[src/rtl/object_motion_ctrl_pkg.sv]
// Shared types and constants for the object motion controller.
// Holds FSM states, crash encodings, start positions and LFSR seed.
package object_motion_ctrl_pkg;

    typedef enum logic [3:0] {
        S_IDLE,
        S_UPD_P,
        S_UPD_E0,
        S_UPD_E1,
        S_UPD_E2,
        S_CHK_E0,
        S_CHK_E1,
        S_CHK_E2,
        S_WAIT,
        S_CRASHED
    } state_t;

    localparam logic [1:0] CRASH_RUN  = 2'b00;
    localparam logic [1:0] CRASH_HIT  = 2'b01;
    localparam logic [1:0] CRASH_IDLE = 2'b10;

    localparam logic [11:0] PLANE_X0 = 12'd200;
    localparam logic [11:0] PLANE_Y0 = 12'd360;
    localparam logic [11:0] ENEMY_X0 = 12'd1240;
    localparam logic [11:0] ENEMY_Y0 = 12'd200;
    localparam logic [11:0] PRO_X0   = 12'd1240;
    localparam logic [11:0] PRO_Y0   = 12'd400;
    localparam logic [11:0] PRO2_X0  = 12'd1240;
    localparam logic [11:0] PRO2_Y0  = 12'd600;

    localparam logic [11:0] HIT_DX      = 12'd70;
    localparam logic [11:0] HIT_DY      = 12'd90;
    localparam logic [11:0] PLANE_MX    = 12'd50;
    localparam logic [11:0] PLANE_MY    = 12'd70;
    localparam logic [11:0] WRAP_MARGIN = 12'd20;
    localparam logic [11:0] WRAP_Y_BASE = 12'd100;

    localparam logic [15:0] LFSR_SEED = 16'hACE1;

    function automatic logic [11:0] absdiff(
        input logic [11:0] a,
        input logic [11:0] b
    );
        return (a >= b) ? (a - b) : (b - a);
    endfunction

endpackage

[src/rtl/object_motion_ctrl_lfsr16.sv]
// 16-bit Fibonacci LFSR, taps 16,14,13,11; free-running.
// A nonzero seed on a maximal polynomial never reaches all-zero.
module lfsr16
    import object_motion_ctrl_pkg::*;
(
    input  logic        clk,
    input  logic        rst,
    output logic [15:0] state_o
);

    logic [15:0] state_q;
    logic [15:0] state_d;
    logic        fb;

    always_comb begin
        fb      = state_q[15] ^ state_q[13] ^ state_q[12] ^ state_q[10];
        state_d = {state_q[14:0], fb};
    end

    always_ff @(posedge clk) begin
        if (rst) begin
            state_q <= LFSR_SEED;
        end else begin
            state_q <= state_d;
        end
    end

    assign state_o = state_q;

endmodule

[src/rtl/object_motion_ctrl.sv]
// Per-frame plane/enemy motion with wrap-around and collision detection.
// One object is updated or checked per cycle; all outputs are registered.
module object_motion_ctrl
    import object_motion_ctrl_pkg::*;
#(
    parameter int H_ACTIVE   = 1280,
    parameter int V_ACTIVE   = 720,
    parameter int PLANE_STEP = 4,
    parameter int ENEMY_STEP = 2,
    parameter int PRO_STEP   = 3
) (
    input  logic        clk,
    input  logic        rst,
    input  logic        frame_tick,
    input  logic        key_up,
    input  logic        key_down,
    input  logic        key_left,
    input  logic        key_right,
    input  logic        key_start,
    output logic [11:0] PLANE_x,
    output logic [11:0] PLANE_y,
    output logic [11:0] ENEMY_x,
    output logic [11:0] ENEMY_y,
    output logic [11:0] ENEMYPRO_x,
    output logic [11:0] ENEMYPRO_y,
    output logic [11:0] ENEMYPRO_x2,
    output logic [11:0] ENEMYPRO_y2,
    output logic [1:0]  CRASH,
    output logic        busy
);

    localparam logic [11:0] X_MIN   = PLANE_MX;
    localparam logic [11:0] X_MAX   = 12'(H_ACTIVE) - PLANE_MX;
    localparam logic [11:0] Y_MIN   = PLANE_MY;
    localparam logic [11:0] Y_MAX   = 12'(V_ACTIVE) - PLANE_MY;
    localparam logic [11:0] WRAP_X  = 12'(H_ACTIVE - 1) - WRAP_MARGIN;
    localparam logic [11:0] PL_STEP = 12'(PLANE_STEP);
    localparam logic [11:0] E_STEP  = 12'(ENEMY_STEP);
    localparam logic [11:0] P_STEP  = 12'(PRO_STEP);

    state_t      state_q, state_d;
    logic [11:0] px_q, px_d, py_q, py_d;
    logic [11:0] ex_q [3];
    logic [11:0] ex_d [3];
    logic [11:0] ey_q [3];
    logic [11:0] ey_d [3];
    logic        hit_q, hit_d, hit_now;
    logic [1:0]  crash_q, crash_d;
    logic        busy_q, busy_d;
    logic [1:0]  k;
    logic [11:0] step_k;
    logic [15:0] lfsr;
    logic        lfsr_unused;

    lfsr16 u_lfsr (
        .clk     (clk),
        .rst     (rst),
        .state_o (lfsr)
    );

    assign lfsr_unused = ^lfsr[15:9];

    always_comb begin
        unique case (state_q)
            S_UPD_E1, S_CHK_E1: k = 2'd1;
            S_UPD_E2, S_CHK_E2: k = 2'd2;
            default:            k = 2'd0;
        endcase
        step_k = (k == 2'd0) ? E_STEP : P_STEP;
    end

    always_comb begin
        state_d = state_q;
        px_d    = px_q;
        py_d    = py_q;
        ex_d    = ex_q;
        ey_d    = ey_q;
        hit_d   = hit_q;
        hit_now = 1'b0;
        unique case (state_q)
            S_IDLE: begin
                if (key_start) state_d = S_WAIT;
            end
            S_WAIT: begin
                if (frame_tick) begin
                    state_d = S_UPD_P;
                    hit_d   = 1'b0;
                end
            end
            S_UPD_P: begin
                if (key_up && !key_down) begin
                    py_d = (py_q < Y_MIN + PL_STEP) ? Y_MIN : py_q - PL_STEP;
                end else if (key_down && !key_up) begin
                    py_d = (py_q + PL_STEP > Y_MAX) ? Y_MAX : py_q + PL_STEP;
                end
                if (key_left && !key_right) begin
                    px_d = (px_q < X_MIN + PL_STEP) ? X_MIN : px_q - PL_STEP;
                end else if (key_right && !key_left) begin
                    px_d = (px_q + PL_STEP > X_MAX) ? X_MAX : px_q + PL_STEP;
                end
                state_d = S_UPD_E0;
            end
            S_UPD_E0, S_UPD_E1, S_UPD_E2: begin
                // Bound check first so the subtraction never underflows
                if (ex_q[k] <= WRAP_MARGIN + step_k) begin
                    ex_d[k] = WRAP_X;
                    ey_d[k] = {3'b000, lfsr[8:0]} + WRAP_Y_BASE;
                end else begin
                    ex_d[k] = ex_q[k] - step_k;
                end
                state_d = state_t'(state_q + 4'd1);
            end
            S_CHK_E0, S_CHK_E1, S_CHK_E2: begin
                hit_now = (absdiff(px_q, ex_q[k]) <= HIT_DX) &&
                          (absdiff(py_q, ey_q[k]) <= HIT_DY);
                hit_d   = hit_q | hit_now;
                if (state_q == S_CHK_E2) begin
                    state_d = hit_d ? S_CRASHED : S_WAIT;
                end else begin
                    state_d = state_t'(state_q + 4'd1);
                end
            end
            S_CRASHED: begin
                if (key_start) begin
                    px_d    = PLANE_X0;
                    py_d    = PLANE_Y0;
                    ex_d    = '{ENEMY_X0, PRO_X0, PRO2_X0};
                    ey_d    = '{ENEMY_Y0, PRO_Y0, PRO2_Y0};
                    state_d = S_WAIT;
                end
            end
            default: state_d = S_IDLE;
        endcase
    end

    always_comb begin
        unique case (state_d)
            S_IDLE:    crash_d = CRASH_IDLE;
            S_CRASHED: crash_d = CRASH_HIT;
            default:   crash_d = CRASH_RUN;
        endcase
        busy_d = (state_d inside {S_UPD_P, S_UPD_E0, S_UPD_E1, S_UPD_E2,
                                  S_CHK_E0, S_CHK_E1, S_CHK_E2});
    end

    always_ff @(posedge clk) begin
        if (rst) begin
            state_q <= S_IDLE;
            px_q    <= PLANE_X0;
            py_q    <= PLANE_Y0;
            ex_q    <= '{ENEMY_X0, PRO_X0, PRO2_X0};
            ey_q    <= '{ENEMY_Y0, PRO_Y0, PRO2_Y0};
            hit_q   <= 1'b0;
            crash_q <= CRASH_IDLE;
            busy_q  <= 1'b0;
        end else begin
            state_q <= state_d;
            px_q    <= px_d;
            py_q    <= py_d;
            ex_q    <= ex_d;
            ey_q    <= ey_d;
            hit_q   <= hit_d;
            crash_q <= crash_d;
            busy_q  <= busy_d;
        end
    end

    assign PLANE_x     = px_q;
    assign PLANE_y     = py_q;
    assign ENEMY_x     = ex_q[0];
    assign ENEMY_y     = ey_q[0];
    assign ENEMYPRO_x  = ex_q[1];
    assign ENEMYPRO_y  = ey_q[1];
    assign ENEMYPRO_x2 = ex_q[2];
    assign ENEMYPRO_y2 = ey_q[2];
    assign CRASH       = crash_q;
    assign busy        = busy_q;

endmodule

[config.mk]
export PLATFORM = asap7
export DESIGN_NAME = object_motion_ctrl
export DESIGN_NICKNAME = d
export VERILOG_FILES = /design/src/rtl/object_motion_ctrl_pkg.sv /design/src/rtl/object_motion_ctrl_lfsr16.sv /design/src/rtl/object_motion_ctrl.sv
export SDC_FILE = /design/constraint.sdc
export NUM_CORES = 1
export LEC_CHECK = 0
export BUFFER_PORTS_ARGS = -buffer_cell BUFx2_ASAP7_75t_R
export CORE_MARGIN = 2.5
export CORE_UTILIZATION = 35
export CORNER = TC
export DETAILED_ROUTE_END_ITERATION = 10
export HOLD_SLACK_MARGIN = 12.0
export PLACE_DENSITY = 0.63
export SKIP_CTS_REPAIR_TIMING = 1
export SLEW_MARGIN = 20
export SYNTH_ARGS = -nofsm -noshare
export SYNTH_HDL_FRONTEND = slang
export SYNTH_SLANG_ARGS = --single-unit
export TNS_END_PERCENT = 100
[constraint.sdc]
# times in ps, capacitances in fF
create_clock -name clk -period 850 [get_ports clk]
set_input_delay 170 -clock clk [delete_from_list [all_inputs] [get_ports clk]]
set_output_delay 170 -clock clk [all_outputs]
set_load 1 [all_outputs]
Word level (Yosys, flattened, before mapping):

Index checks and enable logic that the tools add are counted.

* flip-flop bits (word level): 120
* bits of input ports: 8
* output and inout port bits: 99
* word-level logic and storage cells: 133

* add/sub/neg operators: 12
* magnitude comparators: 11
* equality and inequality tests: 22
* mux-type cells: 40
* bitwise logic cells: 8
* reduce and logical (&&, ||, !) cells: 27

Operators by type and width (number)
* 12-bit two-way mux: 17
* 36-bit two-way mux: 4
* 36-bit one-hot mux with 2 select lines: 2
* 36-bit bitwise mux: 2
* 12-bit binary-select mux with 2-bit select: 2
* 12-bit one-hot mux with 2 select lines: 2
* 12-bit subtractor: 4
* 4-bit by 3-bit == test with 1-bit output (second input constant): 8
* 12-bit by 3-bit adder with 12-bit output (second input constant): 2
* 12-bit demux with 2-bit select: 1
* 12-bit >= comparator: 2
* 12-bit by 7-bit less-or-equal comparator with 1-bit output (second input constant): 2
* 12-bit by 3-bit subtractor with 12-bit output (second input constant): 2
* 21-bit bitwise OR: 1
* 4-bit one-hot mux with 5 select lines: 1
* 4-bit by 2-bit == test with 1-bit output (second input constant): 4
* 15-bit AND: 1
* 15-bit NOT: 1
* 4-bit == test (second input constant): 3
* 12-bit by 10-bit greater-than comparator with 1-bit output (second input constant): 1
* 12-bit by 11-bit greater-than comparator with 1-bit output (second input constant): 1
* 12-bit by 6-bit less-or-equal comparator with 1-bit output: 1
* 12-bit by 6-bit less-than comparator with 1-bit output (second input constant): 1
* 12-bit by 7-bit less-than comparator with 1-bit output (second input constant): 1
* 26 further kinds: 54

Depth between registers and ports, before layout:

Gate-level depths: netlist (run 1).

* word-level depth: 17
* depth in mapped cells: 18
* mapped depth without buffers: 14

Cells and area by module:

A second synthesis (run 1) with hierarchy kept.

* cell total of the unflattened synthesis: 1179
* area, all modules: 137.927 µm²

By module, submodules not included
* object_motion_ctrl: instances 1, cells an instance 1126, area each 130.360 µm², sequential area each 27.994 µm²
* lfsr16: instances 1, cells an instance 53, area each 7.567 µm², sequential area each 4.666 µm²

Worst setup path after synthesis (run 1):

OpenSTA, ideal clock, no wires.

* kind: reg-to-reg
* start: register state_q[3]
* end: register crash_q[0] (netlist: CRASH[0])
* setup time: 20.9 ps
* data arrival time: 621.1 ps
* data required time: 829.1 ps
* slack: 208.1 ps
* stages on the path, launching flop included: 18
* buffers on the path: 3
* period minus slack after synthesis: 641.9 ps
* cells stage by stage: DFFHQNx1 INVx2 BUFx4f AOI211x1 BUFx3 OA222x2 BUFx3 XNOR2x2 OR4x1 NOR3x2 AOI211x1 OA211x2 AO21x1 XOR2x2 OR3x1 OR5x1 OA211x2 NOR3x1

* word-level cells in the longest chain between the ends: 17
* elaborated cells on any way between the ends: 44
* those cells by class: 5 x add/sub; 4 x order compare; 10 x eq/ne; 15 x mux; 2 x bitwise; 8 x reduce/logical

RTL lines
* from (decl): line object_motion_ctrl.sv:41 `state_t state_q, state_d;`
* from (signal assigned): line object_motion_ctrl.sv:157 `state_q <= state_d;`
* 4-bit by 3-bit == test with 1-bit output, or another cell as far along: line object_motion_ctrl.sv:64, object_motion_ctrl.sv:80, object_motion_ctrl.sv:117
* 2-bit OR reduction: line object_motion_ctrl.sv:64 `unique case (state_q)`
* 2-bit one-hot mux with 2 select lines: line object_motion_ctrl.sv:64
* 2-bit NOT with 3-bit output (implied by the code): line object_motion_ctrl.sv:114, object_motion_ctrl.sv:115
* 12-bit binary-select mux with 2-bit select, on equally long branches: line object_motion_ctrl.sv:114, object_motion_ctrl.sv:115
* 12-bit two-way mux, on equally long branches (2 in series): line object_motion_ctrl.sv:114, object_motion_ctrl.sv:115
* 12-bit subtractor / 12-bit >= comparator (equally long branches): line object_motion_ctrl_pkg.sv:44 `return (a >= b) ? (a - b) : (b - a);`
* 12-bit two-way mux: line object_motion_ctrl_pkg.sv:44
* 12-bit by 7-bit less-or-equal comparator with 1-bit output, on equally long branches: line object_motion_ctrl.sv:114, object_motion_ctrl.sv:115
* 1-bit logical AND: line object_motion_ctrl.sv:114 `hit_now = (absdiff(px_q, ex_q[k]) <= HIT_DX) &&`
* 1-bit bitwise OR: line object_motion_ctrl.sv:116 `hit_d = hit_q | hit_now;`
* 1-bit two-way mux: line object_motion_ctrl.sv:118 `state_d = hit_d ? S_CRASHED : S_WAIT;`
* 4-bit two-way mux: line object_motion_ctrl.sv:117 `if (state_q == S_CHK_E2) begin`
* 4-bit one-hot mux with 5 select lines *: line object_motion_ctrl.sv:80 `unique case (state_q)`
* 4-bit == test / 4-bit logical NOT (equally long branches): line object_motion_ctrl.sv:137 `unique case (state_d)`
* 2-bit one-hot mux with 2 select lines *: line object_motion_ctrl.sv:137
* to (signal assigned): line object_motion_ctrl.sv:163 `crash_q <= crash_d;`
* to (decl): line object_motion_ctrl.sv:48 `logic [1:0] crash_q, crash_d;`

Every way passes the cells marked *; elsewhere a longest branch is shown, timed or not. The select of a mux whose other input is x is not followed.
A chain may end at the register's enable or synchronous reset.

Worst setup path in the final report (run 1):

* start: register state_q[0]
* end: register state_q[0]

* word-level cells in the longest chain between the ends: 15
* elaborated cells on any way between the ends: 41
* those cells by class: 5 x add/sub; 4 x order compare; 9 x eq/ne; 14 x mux; 2 x bitwise; 7 x reduce/logical

RTL lines (line)
* 4-bit by 3-bit == test with 1-bit output, or another cell as far along: object_motion_ctrl.sv:64, object_motion_ctrl.sv:80, object_motion_ctrl.sv:117
* 2-bit OR reduction: object_motion_ctrl.sv:64
* 2-bit one-hot mux with 2 select lines: object_motion_ctrl.sv:64
* 2-bit NOT with 3-bit output (implied by the code): object_motion_ctrl.sv:114, object_motion_ctrl.sv:115
* 12-bit binary-select mux with 2-bit select, on equally long branches: object_motion_ctrl.sv:114, object_motion_ctrl.sv:115
* 12-bit two-way mux, on equally long branches (2 in series): object_motion_ctrl.sv:114, object_motion_ctrl.sv:115
* 12-bit subtractor / 12-bit >= comparator (equally long branches): object_motion_ctrl_pkg.sv:44
* 12-bit two-way mux: object_motion_ctrl_pkg.sv:44
* 12-bit by 7-bit less-or-equal comparator with 1-bit output, on equally long branches: object_motion_ctrl.sv:114, object_motion_ctrl.sv:115
* 1-bit logical AND: object_motion_ctrl.sv:114
* 1-bit bitwise OR: object_motion_ctrl.sv:116
* 1-bit two-way mux: object_motion_ctrl.sv:118
* 4-bit two-way mux: object_motion_ctrl.sv:117
* 4-bit one-hot mux with 5 select lines *: object_motion_ctrl.sv:80

Marked as above.

==> impl_summary.log, run 1 <==
[metrics] Setup Viol. Count Final: 0
[metrics] critical path cell sequence: XNOR2x1 > OR3x1 > OA222x2 > XNOR2x2 > OR4x1 > NOR3x2 > AOI211x1 > OA211x2 > AO21x1 > XOR2x2 > OR3x1 > OR5x1 > OA211x2 > NOR2x1
[metrics] number of placed instances, taps included: 1266
[metrics] Crit Reg-Reg Endpoint: state_q[0]$_SDFF_PP0_
[metrics] Die H: about 24 microns
[metrics] Final Non-Filler Cells: 1282
[metrics] pin count of the biggest net entering global routing: 33
[metrics] Top FF cell, synth: DFFHQNx1_ASAP7_75t_R
[metrics] kind of launch point of the worst setup path: flip-flop
[metrics] cells on worst reg2reg path: 14
[metrics] critical path capture point type: flip-flop
[metrics] Worst Hold End: u_lfsr.state_o[15]$_SDFF_PP1_
[metrics] netlist area before placement: 129.2 sq um
[metrics] Worst Path Required: a little over 900 ps
[metrics] core footprint: 362.3 sq um
[metrics] actual slew at the worst max-slew pin: around 200 ps
[metrics] critical register-to-register path startpoint: state_q[0]$_SDFF_PP0_
[metrics] Comb pwr share: between 20% and 30%
[metrics] final WL: approximately 3400 microns
[metrics] net switching share of the total power: about a third
[metrics] routed vias/inst: between 7 and 8
[metrics] number of register bits inferred by synthesis: 112
[metrics] final setup TNS: 0 ps
[metrics] routability cong.: roughly 0.56
[metrics] Layout Area Growth over Synthesis: 6.850%
[metrics] overflow left after global routing: 0
[metrics] CP arrival: 819 ps
[metrics] most common cell after layout, fill and taps aside: INVx1_ASAP7_75t_R
[metrics] worst hold path class: reg -> reg
[metrics] initial detailed-routing violation count: between 200 and 250
[metrics] number of standard cells after synthesis: approximately 1100
[metrics] library cell used as clock root buffer: BUFx4_ASAP7_75t_R
[metrics] critical path startpoint: state_q[0]$_SDFF_PP0_
[metrics] row cnt: 70
[metrics] setup repair after global routing missed its margin: false
[metrics] ANT nets after route: 0
[metrics] horizontal die dimension: roughly 24 microns
[metrics] area enclosed by the die boundary: a little under 600 sq um
[metrics] Fin Clk Skew: 6.416 ps
[metrics] remaining routing DRC violations: 0
[metrics] clock tree from TritonCTS: built
[metrics] Internal Power: 0.2437 mW
[metrics] critical path fanouts, max: 18
[metrics] clock share of power: 27.6%
[metrics] Hold Path Depth: 1
[metrics] Slew Limit Fails: 0
[metrics] antenna cells: 0
[metrics] total via count in the routed design: approximately 10000
[metrics] Clock H-tree levels: 3
[metrics] number of buffers added on ports: between 90 and 100
[metrics] number of primary I/O pins: around 110
[metrics] Critical Setup Path Class: reg -> reg
[metrics] cell with the largest stage delay on the worst path: DFFHQNx1_ASAP7_75t_R
[metrics] run status: finished clean
[metrics] Reg clk slew, reported paths: 37 ps
[metrics] detailed-route wire length per cell: around 2.7 microns
[metrics] clock buffers created by TritonCTS: 9
[metrics] number of unique standard cell types used by synthesis: 44
[metrics] initial core utilization: 35.66%
[metrics] Yosys Warn Count: 1
[metrics] first-pass GRT wire length: around 5100 microns
[metrics] detailed-routing iteration count for the pre-antenna-repair pass: 4
[metrics] all-layer global routing usage: under 10%
[metrics] layout cell share with drive strength beyond 1: 37.22%
[metrics] NetSw: around 0.12 mW
[metrics] static leakage power: between 100 and 150 nW
[metrics] post-layout net count: 1145
[metrics] startpoint of the lowest-slack hold path: u_lfsr.state_o[14]$_SDFF_PP0_
[metrics] overall power after layout: 0.3623 mW
[metrics] proportion of synthesized flip-flops having asynchronous set or reset: 0%
[metrics] worst ir drop on vdd: slightly below 0.001 V
[metrics] detailed-placement wirelength estimate: between 2000 and 3000 microns
[metrics] CTS sink count: between 100 and 150
[metrics] setup slack after layout: slightly above 90 ps
[metrics] PD cells: roughly 2600 mW/mm^2
[metrics] proportion of power drawn by flip-flops and latches: between 40% and 50%
[metrics] number of hold violations in the final report: 0
[metrics] Reg2Reg Setup Slack: 93 ps
[metrics] share of synthesized area occupied by flip-flops and latches: between 20% and 30%
[metrics] upper clock frequency limit: 1321 MHz
[metrics] number of maximum-capacitance violations: 0
[metrics] number of global-route vias before repair: a little under 9000
[metrics] Clock Path Buffers: 2
[metrics] max_slew headroom: about 36%
[metrics] slowest stage delay, CP: approximately 110 ps
[metrics] Worst Setup Slack post-DPL: 98.51 ps
[metrics] post-route fraction of the period consumed by the critical path: between 80% and 90%
[metrics] top library cells by usage in the layout, fill and taps aside: 120 x INVx1_ASAP7_75t_R, 112 x DFFHQNx1_ASAP7_75t_R, 99 x BUFx2_ASAP7_75t_R, 89 x AO21x1_ASAP7_75t_R, 74 x AND2x2_ASAP7_75t_R
[metrics] time the worst path needs with I/O delays and setup: between 700 and 800 ps
[metrics] average instance area after synthesis: roughly 0.12 sq um
[metrics] source-to-sink clock delay at the later pin of the worst-skew pair: around 72 ps
## power groups by stage
stage	registers, mW	clock network [mW]	logic, mW
final	0.164	0.100	0.0981
after CTS	0.164	0.101	0.0980
after floorplan	0.169	0	0.0891
after detailed placement	0.171	0	0.0978
after global routing	0.164	0.106	0.102
after global placement	0.171	0	0.0974
## synth_stat cells, types with 33 or more instances
master	count	area [sq um]
AND2x2_ASAP7_75t_R	74	6.474
OR3x1_ASAP7_75t_R	56	4.899
INVx1_ASAP7_75t_R	121	5.293
DFFHQNx1_ASAP7_75t_R	112	32.66
XNOR2x2_ASAP7_75t_R	49	7.859
NAND2x1_ASAP7_75t_R	72	6.299
AND3x1_ASAP7_75t_R	33	2.887
AO21x1_ASAP7_75t_R	89	7.786
NOR2x1_ASAP7_75t_R	65	5.686
OA21x2_ASAP7_75t_R	56	5.715
BUFx2_ASAP7_75t_R	66	4.811
OR2x2_ASAP7_75t_R	40	3.499
## through the flow
stage               utilization, %  cell area [sq um]  hold slack [ps]
floorplan                        -              129.5            45.68
global placement             37.36              135.4            46.16
detailed placement           37.36              135.4            46.15
CTS                          38.10              138.0            45.08
global route                 38.10              138.0            45.90
finish                       38.10              138.0            44.82
## layer usage
layer | track usage [%] | up-vias | routed length (microns)
M1 | - | 3858 | -
M2 | 15.41 | 5679 | 1327
M3 | 13.49 | 613 | 1646
M4 | 2.191 | 104 | 330
M5 | 1.482 | 0 | 98
M6 | 0 | 0 | 0
M7 | 0 | - | 0
## final cells by class
cell class | count | area, sq um
Clock inverter | 5 | 1.239
Tap cell | 140 | 4.082
Fill cell | 1798 | 224.3
Inverter | 122 | 5.365
Timing Repair Buffer | 106 | 7.844
Multi-Input combinational cell | 778 | 85.07
Tie cell | 8 | 0.3499
Sequential cell | 112 | 32.66
Clock buffer | 11 | 1.429
## cell families (layout without fill, tap and decap cells)
logic type      Yosys count  count (layout)  synth area share, %
simple gates            379             379                26.54
flops                   112             112                25.28
other cells               1               8              0.03386
fa+ha+maj                18              18                1.828
buf+inv                 199             244                8.836
compound gates          320             320                29.87
xor+xnor                 61              61                7.606
## flip-flops by register name (all words and copies together), names as in the netlist
name and cells:
busy 1, CRASH 2, hit_q 1, ENEMYPRO_y 10
PLANE_y 11, ENEMY_x 12, u_lfsr.state_o 16, ENEMYPRO_x2 12
PLANE_x 11, state_q 4, ENEMYPRO_x 12, ENEMY_y 10
ENEMYPRO_y2 10
## critical path, delay by kind of cell (launching register included)
family                    cells  cell delay, ps
and+or+nand+nor               6             240
xor gates and xnor gates      3             123
DFF                           1             109
AOI/OAI and AO/OA             5             265
## worst max-delay path by stage
stage,cells after the start,slack (ps),end
floorplan,17,208,CRASH[0]$_SDFF_PP0_
global placement,14,110,CRASH[0]$_SDFF_PP0_
detailed placement,14,99,CRASH[0]$_SDFF_PP0_
CTS,14,97,busy$_SDFF_PP0_
global route,14,71,CRASH[0]$_SDFF_PP0_
finish,14,93,state_q[0]$_SDFF_PP0_
(Power assumes the default switching activity.)
==> inputs of run 2 (changes only) <==
Settings changed: REMOVE_ABC_BUFFERS set to 1.
==> run 2 against run 1 <==
Sequential power hardly changed. Total power decreased by 2.0%. Utilization grew 0.25 points. Global-route usage about the same. Wire length fell by 1.5%. Hold slack gained 0.19 ps. Register-to-register slack better by 33 ps. Flip-flop and latch count stayed put. Critical path type unchanged. Critical endpoint is now CRASH[0]$_SDFF_PP0_.
==> impl_summary.log, run 2 (synthesized netlist as in run 1, its figures left out) <==
[metrics] run status: finished clean (unchanged)
[metrics] Fillers: 1802 (was 1798)
[metrics] Clock Path Buffers: 2 (unchanged)
[metrics] remaining routing DRC violations: 0 (unchanged)
[metrics] number of flip-flops under the largest register name: 16 (unchanged)
[metrics] core footprint: 362.3 sq um (unchanged)
[metrics] overflow left after global routing: 0 (unchanged)
[metrics] Hold Path Depth: 1 (unchanged)
[metrics] detailed-route wire length per cell: 2.609 microns (was 2.654 microns)
[metrics] initial detailed-routing violation count: 237 (was 220)
[metrics] number of global-route vias before repair: 8747 (was 8911)
[metrics] post-layout net count: 1148 (was 1145)
[metrics] worst ir drop on vdd: 0.0009234 V (was 0.0009912 V)
[metrics] library cell used as clock root buffer: BUFx4_ASAP7_75t_R (unchanged)
[metrics] kind of launch point of the worst setup path: flip-flop (unchanged)
[metrics] all-layer global routing usage: 6.696% (was 6.740%)
[metrics] antenna cells: 0 (unchanged)
[metrics] Slew Limit Fails: 0 (unchanged)
[metrics] Clock H-tree levels: 3 (unchanged)
[metrics] most common cell after layout, fill and taps aside: INVx1_ASAP7_75t_R (unchanged)
[metrics] area enclosed by the die boundary: 586.2 sq um (unchanged)
[metrics] source-to-sink clock delay at the later pin of the worst-skew pair: 75 ps (was 72 ps)
[metrics] row cnt: 70 (unchanged)
[metrics] layout cell share with drive strength beyond 1: 37.38% (was 37.22%)
[metrics] detailed-routing iteration count for the pre-antenna-repair pass: 4 (unchanged)
[metrics] Worst Path Required: 913 ps (was 912 ps)
[metrics] critical path capture point type: flip-flop (unchanged)
[metrics] Reg clk slew, reported paths: 37 ps (about the same)
[metrics] total via count in the routed design: 10020 (was 10250)
[metrics] number of hold violations in the final report: 0 (unchanged)
[metrics] CTS sink count: 112 (unchanged)
[metrics] Fin Clk Skew: 8.209 ps (was 6.416 ps)
[metrics] Final Cell Area: 139.0 sq um (was 138.0 sq um)
[metrics] dpl cell area: 135.5 sq um (was 135.4 sq um)
[metrics] slowest stage delay, CP: 69 ps (was 109 ps)
[metrics] number of placed instances, taps included: 1267 (was 1266)
[metrics] PD cells: 2555 mW/mm^2 (was 2624 mW/mm^2)
[metrics] Die H: 24.21 microns (unchanged)
[metrics] top library cells by usage in the layout, fill and taps aside: 120 x INVx1_ASAP7_75t_R, 112 x DFFHQNx1_ASAP7_75t_R, 99 x BUFx2_ASAP7_75t_R, 89 x AO21x1_ASAP7_75t_R, 74 x AND2x2_ASAP7_75t_R (unchanged)
[metrics] pin count of the biggest net entering global routing: 54 (was 33)
[metrics] CP arrival: 787 ps (was 819 ps)
[metrics] Critical Setup Path Class: reg -> reg (unchanged)
[metrics] static leakage power: 145.1 nW (was 144.2 nW)
[metrics] post-route fraction of the period consumed by the critical path: 85.23% (was 89.06%)
[metrics] upper clock frequency limit: 1380 MHz (was 1321 MHz)
[metrics] first-pass GRT wire length: 5006 microns (was 5080 microns)
[metrics] routed vias/inst: 7.800 (was 7.998)
[metrics] Setup Viol. Count Final: 0 (unchanged)
[metrics] clock tree from TritonCTS: built (unchanged)
[metrics] time the worst path needs with I/O delays and setup: 724.5 ps (was 757.0 ps)
[metrics] worst hold path class: reg -> reg (unchanged)
[metrics] number of buffers added on ports: 98 (unchanged)
[metrics] horizontal die dimension: 24.21 microns (unchanged)
[metrics] final WL: 3352 microns (was 3402 microns)
[metrics] Final Non-Filler Cells: 1285 (was 1282)
[metrics] clock buffers created by TritonCTS: 9 (unchanged)
[metrics] setup repair after global routing missed its margin: false (unchanged)
[metrics] Layout Area Growth over Synthesis: 7.562% (was 6.850%)
[metrics] routability cong.: 0.5706 (was 0.5573)
[metrics] cells on worst reg2reg path: 15 (was 14)
[metrics] final setup TNS: 0 ps (unchanged)
[metrics] max_slew headroom: 26.10% (was 36.32%)
[metrics] ANT nets after route: 0 (unchanged)
[metrics] number of primary I/O pins: 107 (unchanged)
[metrics] initial core utilization: 35.66% (unchanged)
[metrics] cell with the largest stage delay on the worst path: DFFHQNx1_ASAP7_75t_R (unchanged)
[metrics] detailed-placement wirelength estimate: 2604 microns (was 2666 microns)
[metrics] number of maximum-capacitance violations: 0 (unchanged)
[metrics] critical path fanouts, max: 25 (was 18)
[metrics] critical path cell sequence: BUFx3 > XOR2x2 > OR3x2 > OA222x2 > XNOR2x2 > OR4x1 > NOR3x2 > AOI211x1 > OA211x2 > AO21x1 > XOR2x2 > OR3x1 > OR5x1 > OA211x2 > NOR3x1 (was XNOR2x1 > OR3x1 > OA222x2 > XNOR2x2 > OR4x1 > NOR3x2 > AOI211x1 > OA211x2 > AO21x1 > XOR2x2 > OR3x1 > OR5x1 > OA211x2 > NOR2x1)
[metrics] actual slew at the worst max-slew pin: 236.5 ps (was 203.8 ps)
[run 2: worst paths after layout]
check | startpoint | end | slack [ps]
setup reg to reg | state_q[0]$_SDFF_PP0_ | CRASH[0]$_SDFF_PP0_ | 126
hold reg to reg | u_lfsr.state_o[9]$_SDFF_PP0_ | u_lfsr.state_o[10]$_SDFF_PP1_ | 45
setup / recovery | state_q[0]$_SDFF_PP0_ | CRASH[0]$_SDFF_PP0_ | 126
hold / removal | u_lfsr.state_o[9]$_SDFF_PP0_ | u_lfsr.state_o[10]$_SDFF_PP1_ | 45
[run 2: worst max-delay path: cells and delay by family (launching register included)]
family | cells | cell delay (ps)
AO/OA/AOI/OAI | 5 | 251
AND/OR/NAND/NOR | 6 | 221
XOR/XNOR | 3 | 122
flip-flops | 1 | 69
buffers and inverters | 1 | 38
[run 2: power by group]
part	total, mW	internal, mW	leakage [nW]	switching, mW
Combinational	0.0996	0.0481	118	0.0514
Clock	0.0916	0.0273	2.26	0.0642
Sequential	0.164	0.159	24.4	0.00453
[run 2: stage by stage]
step	setup WS, ps	power (mW)	hold slack (ps)	utilization, %
after floorplan	113.3	0.2533	45.68	-
after global placement	144.5	0.2690	46.15	37.39
after detailed placement	134.9	0.2692	46.28	37.39
after CTS	133.0	0.3559	45.22	38.18
after global routing	103.3	0.3659	46.11	38.35
final	125.5	0.3550	45.00	38.35
[run 2: routing by layer]
layer  routed length, microns  vias to the layer above  track usage [%]
M6                          0                        0                0
M4                        335                       77            2.231
M2                       1311                     5511            15.33
M7                          0                        -                0
M3                       1617                      571            13.37
M1                          -                     3864                -
M5                         88                        0            1.435
[run 2: final cells by class]
class / instances / area (sq um) / area share [%]
sequential: 112 / 32.66 / 23.50
multi-input combinational: 778 / 85.07 / 61.22
inverter: 122 / 5.365 / 3.861
clock inverter: 6 / 1.866 / 1.343
timing repair buffer: 109 / 8.573 / 6.169
tie: 8 / 0.3499 / 0.2518
tap: 140 / 4.082 / 2.938
clock buffer: 10 / 0.9914 / 0.7135
==> inputs of run 3 (changes only) <==
Settings changed: CELL_PAD_IN_SITES_DETAIL_PLACEMENT set to 0, CELL_PAD_IN_SITES_GLOBAL_PLACEMENT set to 2, PLACE_DENSITY 0.63 to 0.85.
==> run 3 against run 2 <==
Largest cell class unchanged. First-iteration DRC count rose by 19%. Flip-flop and latch count is the same. Critical endpoint is now state_q[0]$_SDFF_PP0_. Hold slack got worse by 0.50 ps. Die area unchanged. Global-route usage is 0.075 points higher.
==> impl_summary.log, run 3 (synthesized netlist as in run 1, its figures left out) <==
[metrics] routed vias/inst: 7.846 (was 7.800)
[metrics] net switching share of the total power: 33.75% (was 33.86%)
[metrics] total via count in the routed design: 10070 (was 10020)
[metrics] setup repair after global routing missed its margin: false (unchanged)
[metrics] Layout Area Growth over Synthesis: 7.460% (was 7.562%)
[metrics] PD cells: 2596 mW/mm^2 (was 2555 mW/mm^2)
[metrics] row cnt: 70 (unchanged)
[metrics] worst hold path class: reg -> reg (unchanged)
[metrics] critical path cell sequence: INVx1 > AOI211x1 > OA222x2 > XNOR2x2 > OR4x1 > NOR3x2 > AOI211x1 > OA211x2 > AO21x1 > XOR2x2 > OR3x1 > OR5x1 > OA211x2 > NOR2x1 (was BUFx3 > XOR2x2 > OR3x2 > OA222x2 > XNOR2x2 > OR4x1 > NOR3x2 > AOI211x1 > OA211x2 > AO21x1 > XOR2x2 > OR3x1 > OR5x1 > OA211x2 > NOR3x1)
[metrics] Slew Limit Fails: 0 (unchanged)
[metrics] Critical Setup Path Class: reg -> reg (unchanged)
[metrics] core footprint: 362.3 sq um (unchanged)
[metrics] Die H: 24.21 microns (unchanged)
[metrics] upper clock frequency limit: 1355 MHz (was 1380 MHz)
[metrics] Clock H-tree levels: 3 (unchanged)
[metrics] critical path capture point type: flip-flop (unchanged)
[metrics] CP arrival: 800 ps (was 787 ps)
[metrics] time the worst path needs with I/O delays and setup: 737.8 ps (was 724.5 ps)
[metrics] cells on worst reg2reg path: 14 (was 15)
[metrics] Clock Path Buffers: 2 (unchanged)
[metrics] clock share of power: 27.0% (was 25.8%)
[metrics] Fillers: 1853 (was 1802)
[metrics] static leakage power: 144.9 nW (was 145.1 nW)
[metrics] critical path fanouts, max: 13 (was 25)
[metrics] clock tree from TritonCTS: built (unchanged)
[metrics] number of flip-flops under the largest register name: 16 (unchanged)
[metrics] number of maximum-capacitance violations: 0 (unchanged)
[metrics] Worst Path Required: 912 ps (was 913 ps)
[metrics] all-layer global routing usage: 6.771% (was 6.696%)
[metrics] horizontal die dimension: 24.21 microns (unchanged)
[metrics] post-layout net count: 1147 (was 1148)
[metrics] top library cells by usage in the layout, fill and taps aside: 120 x INVx1_ASAP7_75t_R, 112 x DFFHQNx1_ASAP7_75t_R, 98 x BUFx2_ASAP7_75t_R, 89 x AO21x1_ASAP7_75t_R, 74 x AND2x2_ASAP7_75t_R (was 120 x INVx1_ASAP7_75t_R, 112 x DFFHQNx1_ASAP7_75t_R, 99 x BUFx2_ASAP7_75t_R, 89 x AO21x1_ASAP7_75t_R, 74 x AND2x2_ASAP7_75t_R)
[metrics] most common cell after layout, fill and taps aside: INVx1_ASAP7_75t_R (unchanged)
[metrics] initial core utilization: 35.66% (unchanged)
[metrics] share of the core filled with cells: 38.32% (was 38.35%)
[metrics] critical register-to-register path startpoint: state_q[0]$_SDFF_PP0_ (unchanged)
[metrics] Reg clk slew, reported paths: 37 ps (about the same)
[metrics] clock buffers created by TritonCTS: 9 (unchanged)
[metrics] CP endpoint: state_q[0]$_SDFF_PP0_ (was CRASH[0]$_SDFF_PP0_)
[metrics] NetSw: 0.1216 mW (was 0.1202 mW)
[metrics] Comb pwr share: 27.5% (was 28.1%)
[metrics] Crit Reg-Reg Endpoint: state_q[0]$_SDFF_PP0_ (was CRASH[0]$_SDFF_PP0_)
[metrics] antenna cells: 0 (unchanged)
[metrics] proportion of power drawn by flip-flops and latches: 45.5% (was 46.1%)
[metrics] critical path startpoint: state_q[0]$_SDFF_PP0_ (unchanged)
[metrics] routability cong.: 0.5794 (was 0.5706)
[metrics] detailed-routing iteration count for the pre-antenna-repair pass: 4 (unchanged)
[metrics] initial detailed-routing violation count: 283 (was 237)
[metrics] run status: finished clean (unchanged)
[metrics] CTS sink count: 112 (unchanged)
[metrics] first-pass GRT wire length: 5052 microns (was 5006 microns)
[metrics] worst ir drop on vdd: 0.0008577 V (was 0.0009234 V)
[metrics] Setup Viol. Count Final: 0 (unchanged)
[metrics] detailed-route wire length per cell: 2.645 microns (was 2.609 microns)
[metrics] overflow left after global routing: 0 (unchanged)
[metrics] library cell used as clock root buffer: BUFx4_ASAP7_75t_R (unchanged)
[metrics] Internal Power: 0.2386 mW (was 0.2347 mW)
[metrics] layout cell share with drive strength beyond 1: 37.33% (was 37.38%)
[metrics] cell with the largest stage delay on the worst path: DFFHQNx1_ASAP7_75t_R (unchanged)
[metrics] final WL: 3396 microns (was 3352 microns)
[metrics] number of primary I/O pins: 107 (unchanged)
[metrics] Fin Clk Skew: 7.734 ps (was 8.209 ps)
[metrics] ANT nets after route: 0 (unchanged)
[metrics] actual slew at the worst max-slew pin: 235.7 ps (was 236.5 ps)
[metrics] post-route fraction of the period consumed by the critical path: 86.80% (was 85.23%)
[metrics] max_slew headroom: 26.35% (was 26.10%)
[metrics] detailed-placement wirelength estimate: 2638 microns (was 2604 microns)
[metrics] area enclosed by the die boundary: 586.2 sq um (unchanged)
[metrics] slowest stage delay, CP: 90 ps (was 69 ps)
[metrics] remaining routing DRC violations: 0 (unchanged)
[metrics] pin count of the biggest net entering global routing: 54 (unchanged)
[metrics] final setup TNS: 0 ps (unchanged)
[metrics] number of hold violations in the final report: 0 (unchanged)
[metrics] number of buffers added on ports: 98 (unchanged)
[metrics] kind of launch point of the worst setup path: flip-flop (unchanged)
[metrics] source-to-sink clock delay at the later pin of the worst-skew pair: 75 ps (about the same)
[metrics] Reg2Reg Setup Slack: 112 ps (was 126 ps)
[metrics] number of global-route vias before repair: 8687 (was 8747)
==> run 3: worst min path at each step <==
stage	start	end	cells past startpoint
after CTS	u_lfsr.state_o[14]$_SDFF_PP0_	u_lfsr.state_o[15]$_SDFF_PP1_	1
after floorplan	u_lfsr.state_o[9]$_SDFF_PP0_	u_lfsr.state_o[10]$_SDFF_PP1_	1
after global routing	u_lfsr.state_o[9]$_SDFF_PP0_	u_lfsr.state_o[10]$_SDFF_PP1_	1
after detailed placement	u_lfsr.state_o[14]$_SDFF_PP0_	u_lfsr.state_o[15]$_SDFF_PP1_	1
final	u_lfsr.state_o[14]$_SDFF_PP0_	u_lfsr.state_o[15]$_SDFF_PP1_	1
after global placement	u_lfsr.state_o[14]$_SDFF_PP0_	u_lfsr.state_o[15]$_SDFF_PP1_	1
==> run 3: stage by stage <==
step | hold slack, ps | cells | worst slack (ps) | instance area [sq um] | power, mW
6_report | 44.50 | 1284 | 112.2 | 138.8 | 0.3604
5_1_grt | 46.03 | 1284 | 89.04 | 138.8 | 0.3720
4_1_cts | 45.01 | 1282 | 119.1 | 138.3 | 0.3616
3_5_place_dp | 46.09 | 1266 | 121.4 | 135.4 | 0.2692
3_3_place_gp | 46.15 | 1266 | 132.8 | 135.4 | 0.2692
2_1_floorplan | 45.68 | 1020 | 113.3 | 123.4 | 0.2533
==> run 3: routing by layer <==
metal  track usage [%]  vias up  routed length [microns]
M2               15.88     5555                     1405
M1                   -     3864                        -
M3               13.34      571                     1603
M5               1.421        0                       94
M4               2.106       84                      293
M7                   0        -                        0
M6                   0        0                        0
==> run 3: area by class of cell <==
type / instances / area (sq um) / area share, %
tap: 140 / 4.082 / 2.941
clock buffer: 10 / 1.123 / 0.8087
clock inverter: 6 / 1.837 / 1.323
inverter: 122 / 5.365 / 3.865
sequential: 112 / 32.66 / 23.52
timing repair buffer: 108 / 8.340 / 6.007
multi-input combinational: 778 / 85.07 / 61.28
tie: 8 / 0.3499 / 0.2520
==> run 3: power by group through the flow <==
stage | Combinational [mW] | Clock [mW] | Sequential [mW]
finish | 0.0990 | 0.0975 | 0.164
global route | 0.104 | 0.104 | 0.164
CTS | 0.0985 | 0.0991 | 0.164
detailed placement | 0.0982 | 0 | 0.171
global placement | 0.0982 | 0 | 0.171
floorplan | 0.0820 | 0 | 0.171
==> run 3: critical path: cells and delay by family (launching register included) <==
family	cells	cell delay, ps
simple gates	5	162
compound gates	6	346
flops	1	90
buf+inv	1	42
xor+xnor	2	80
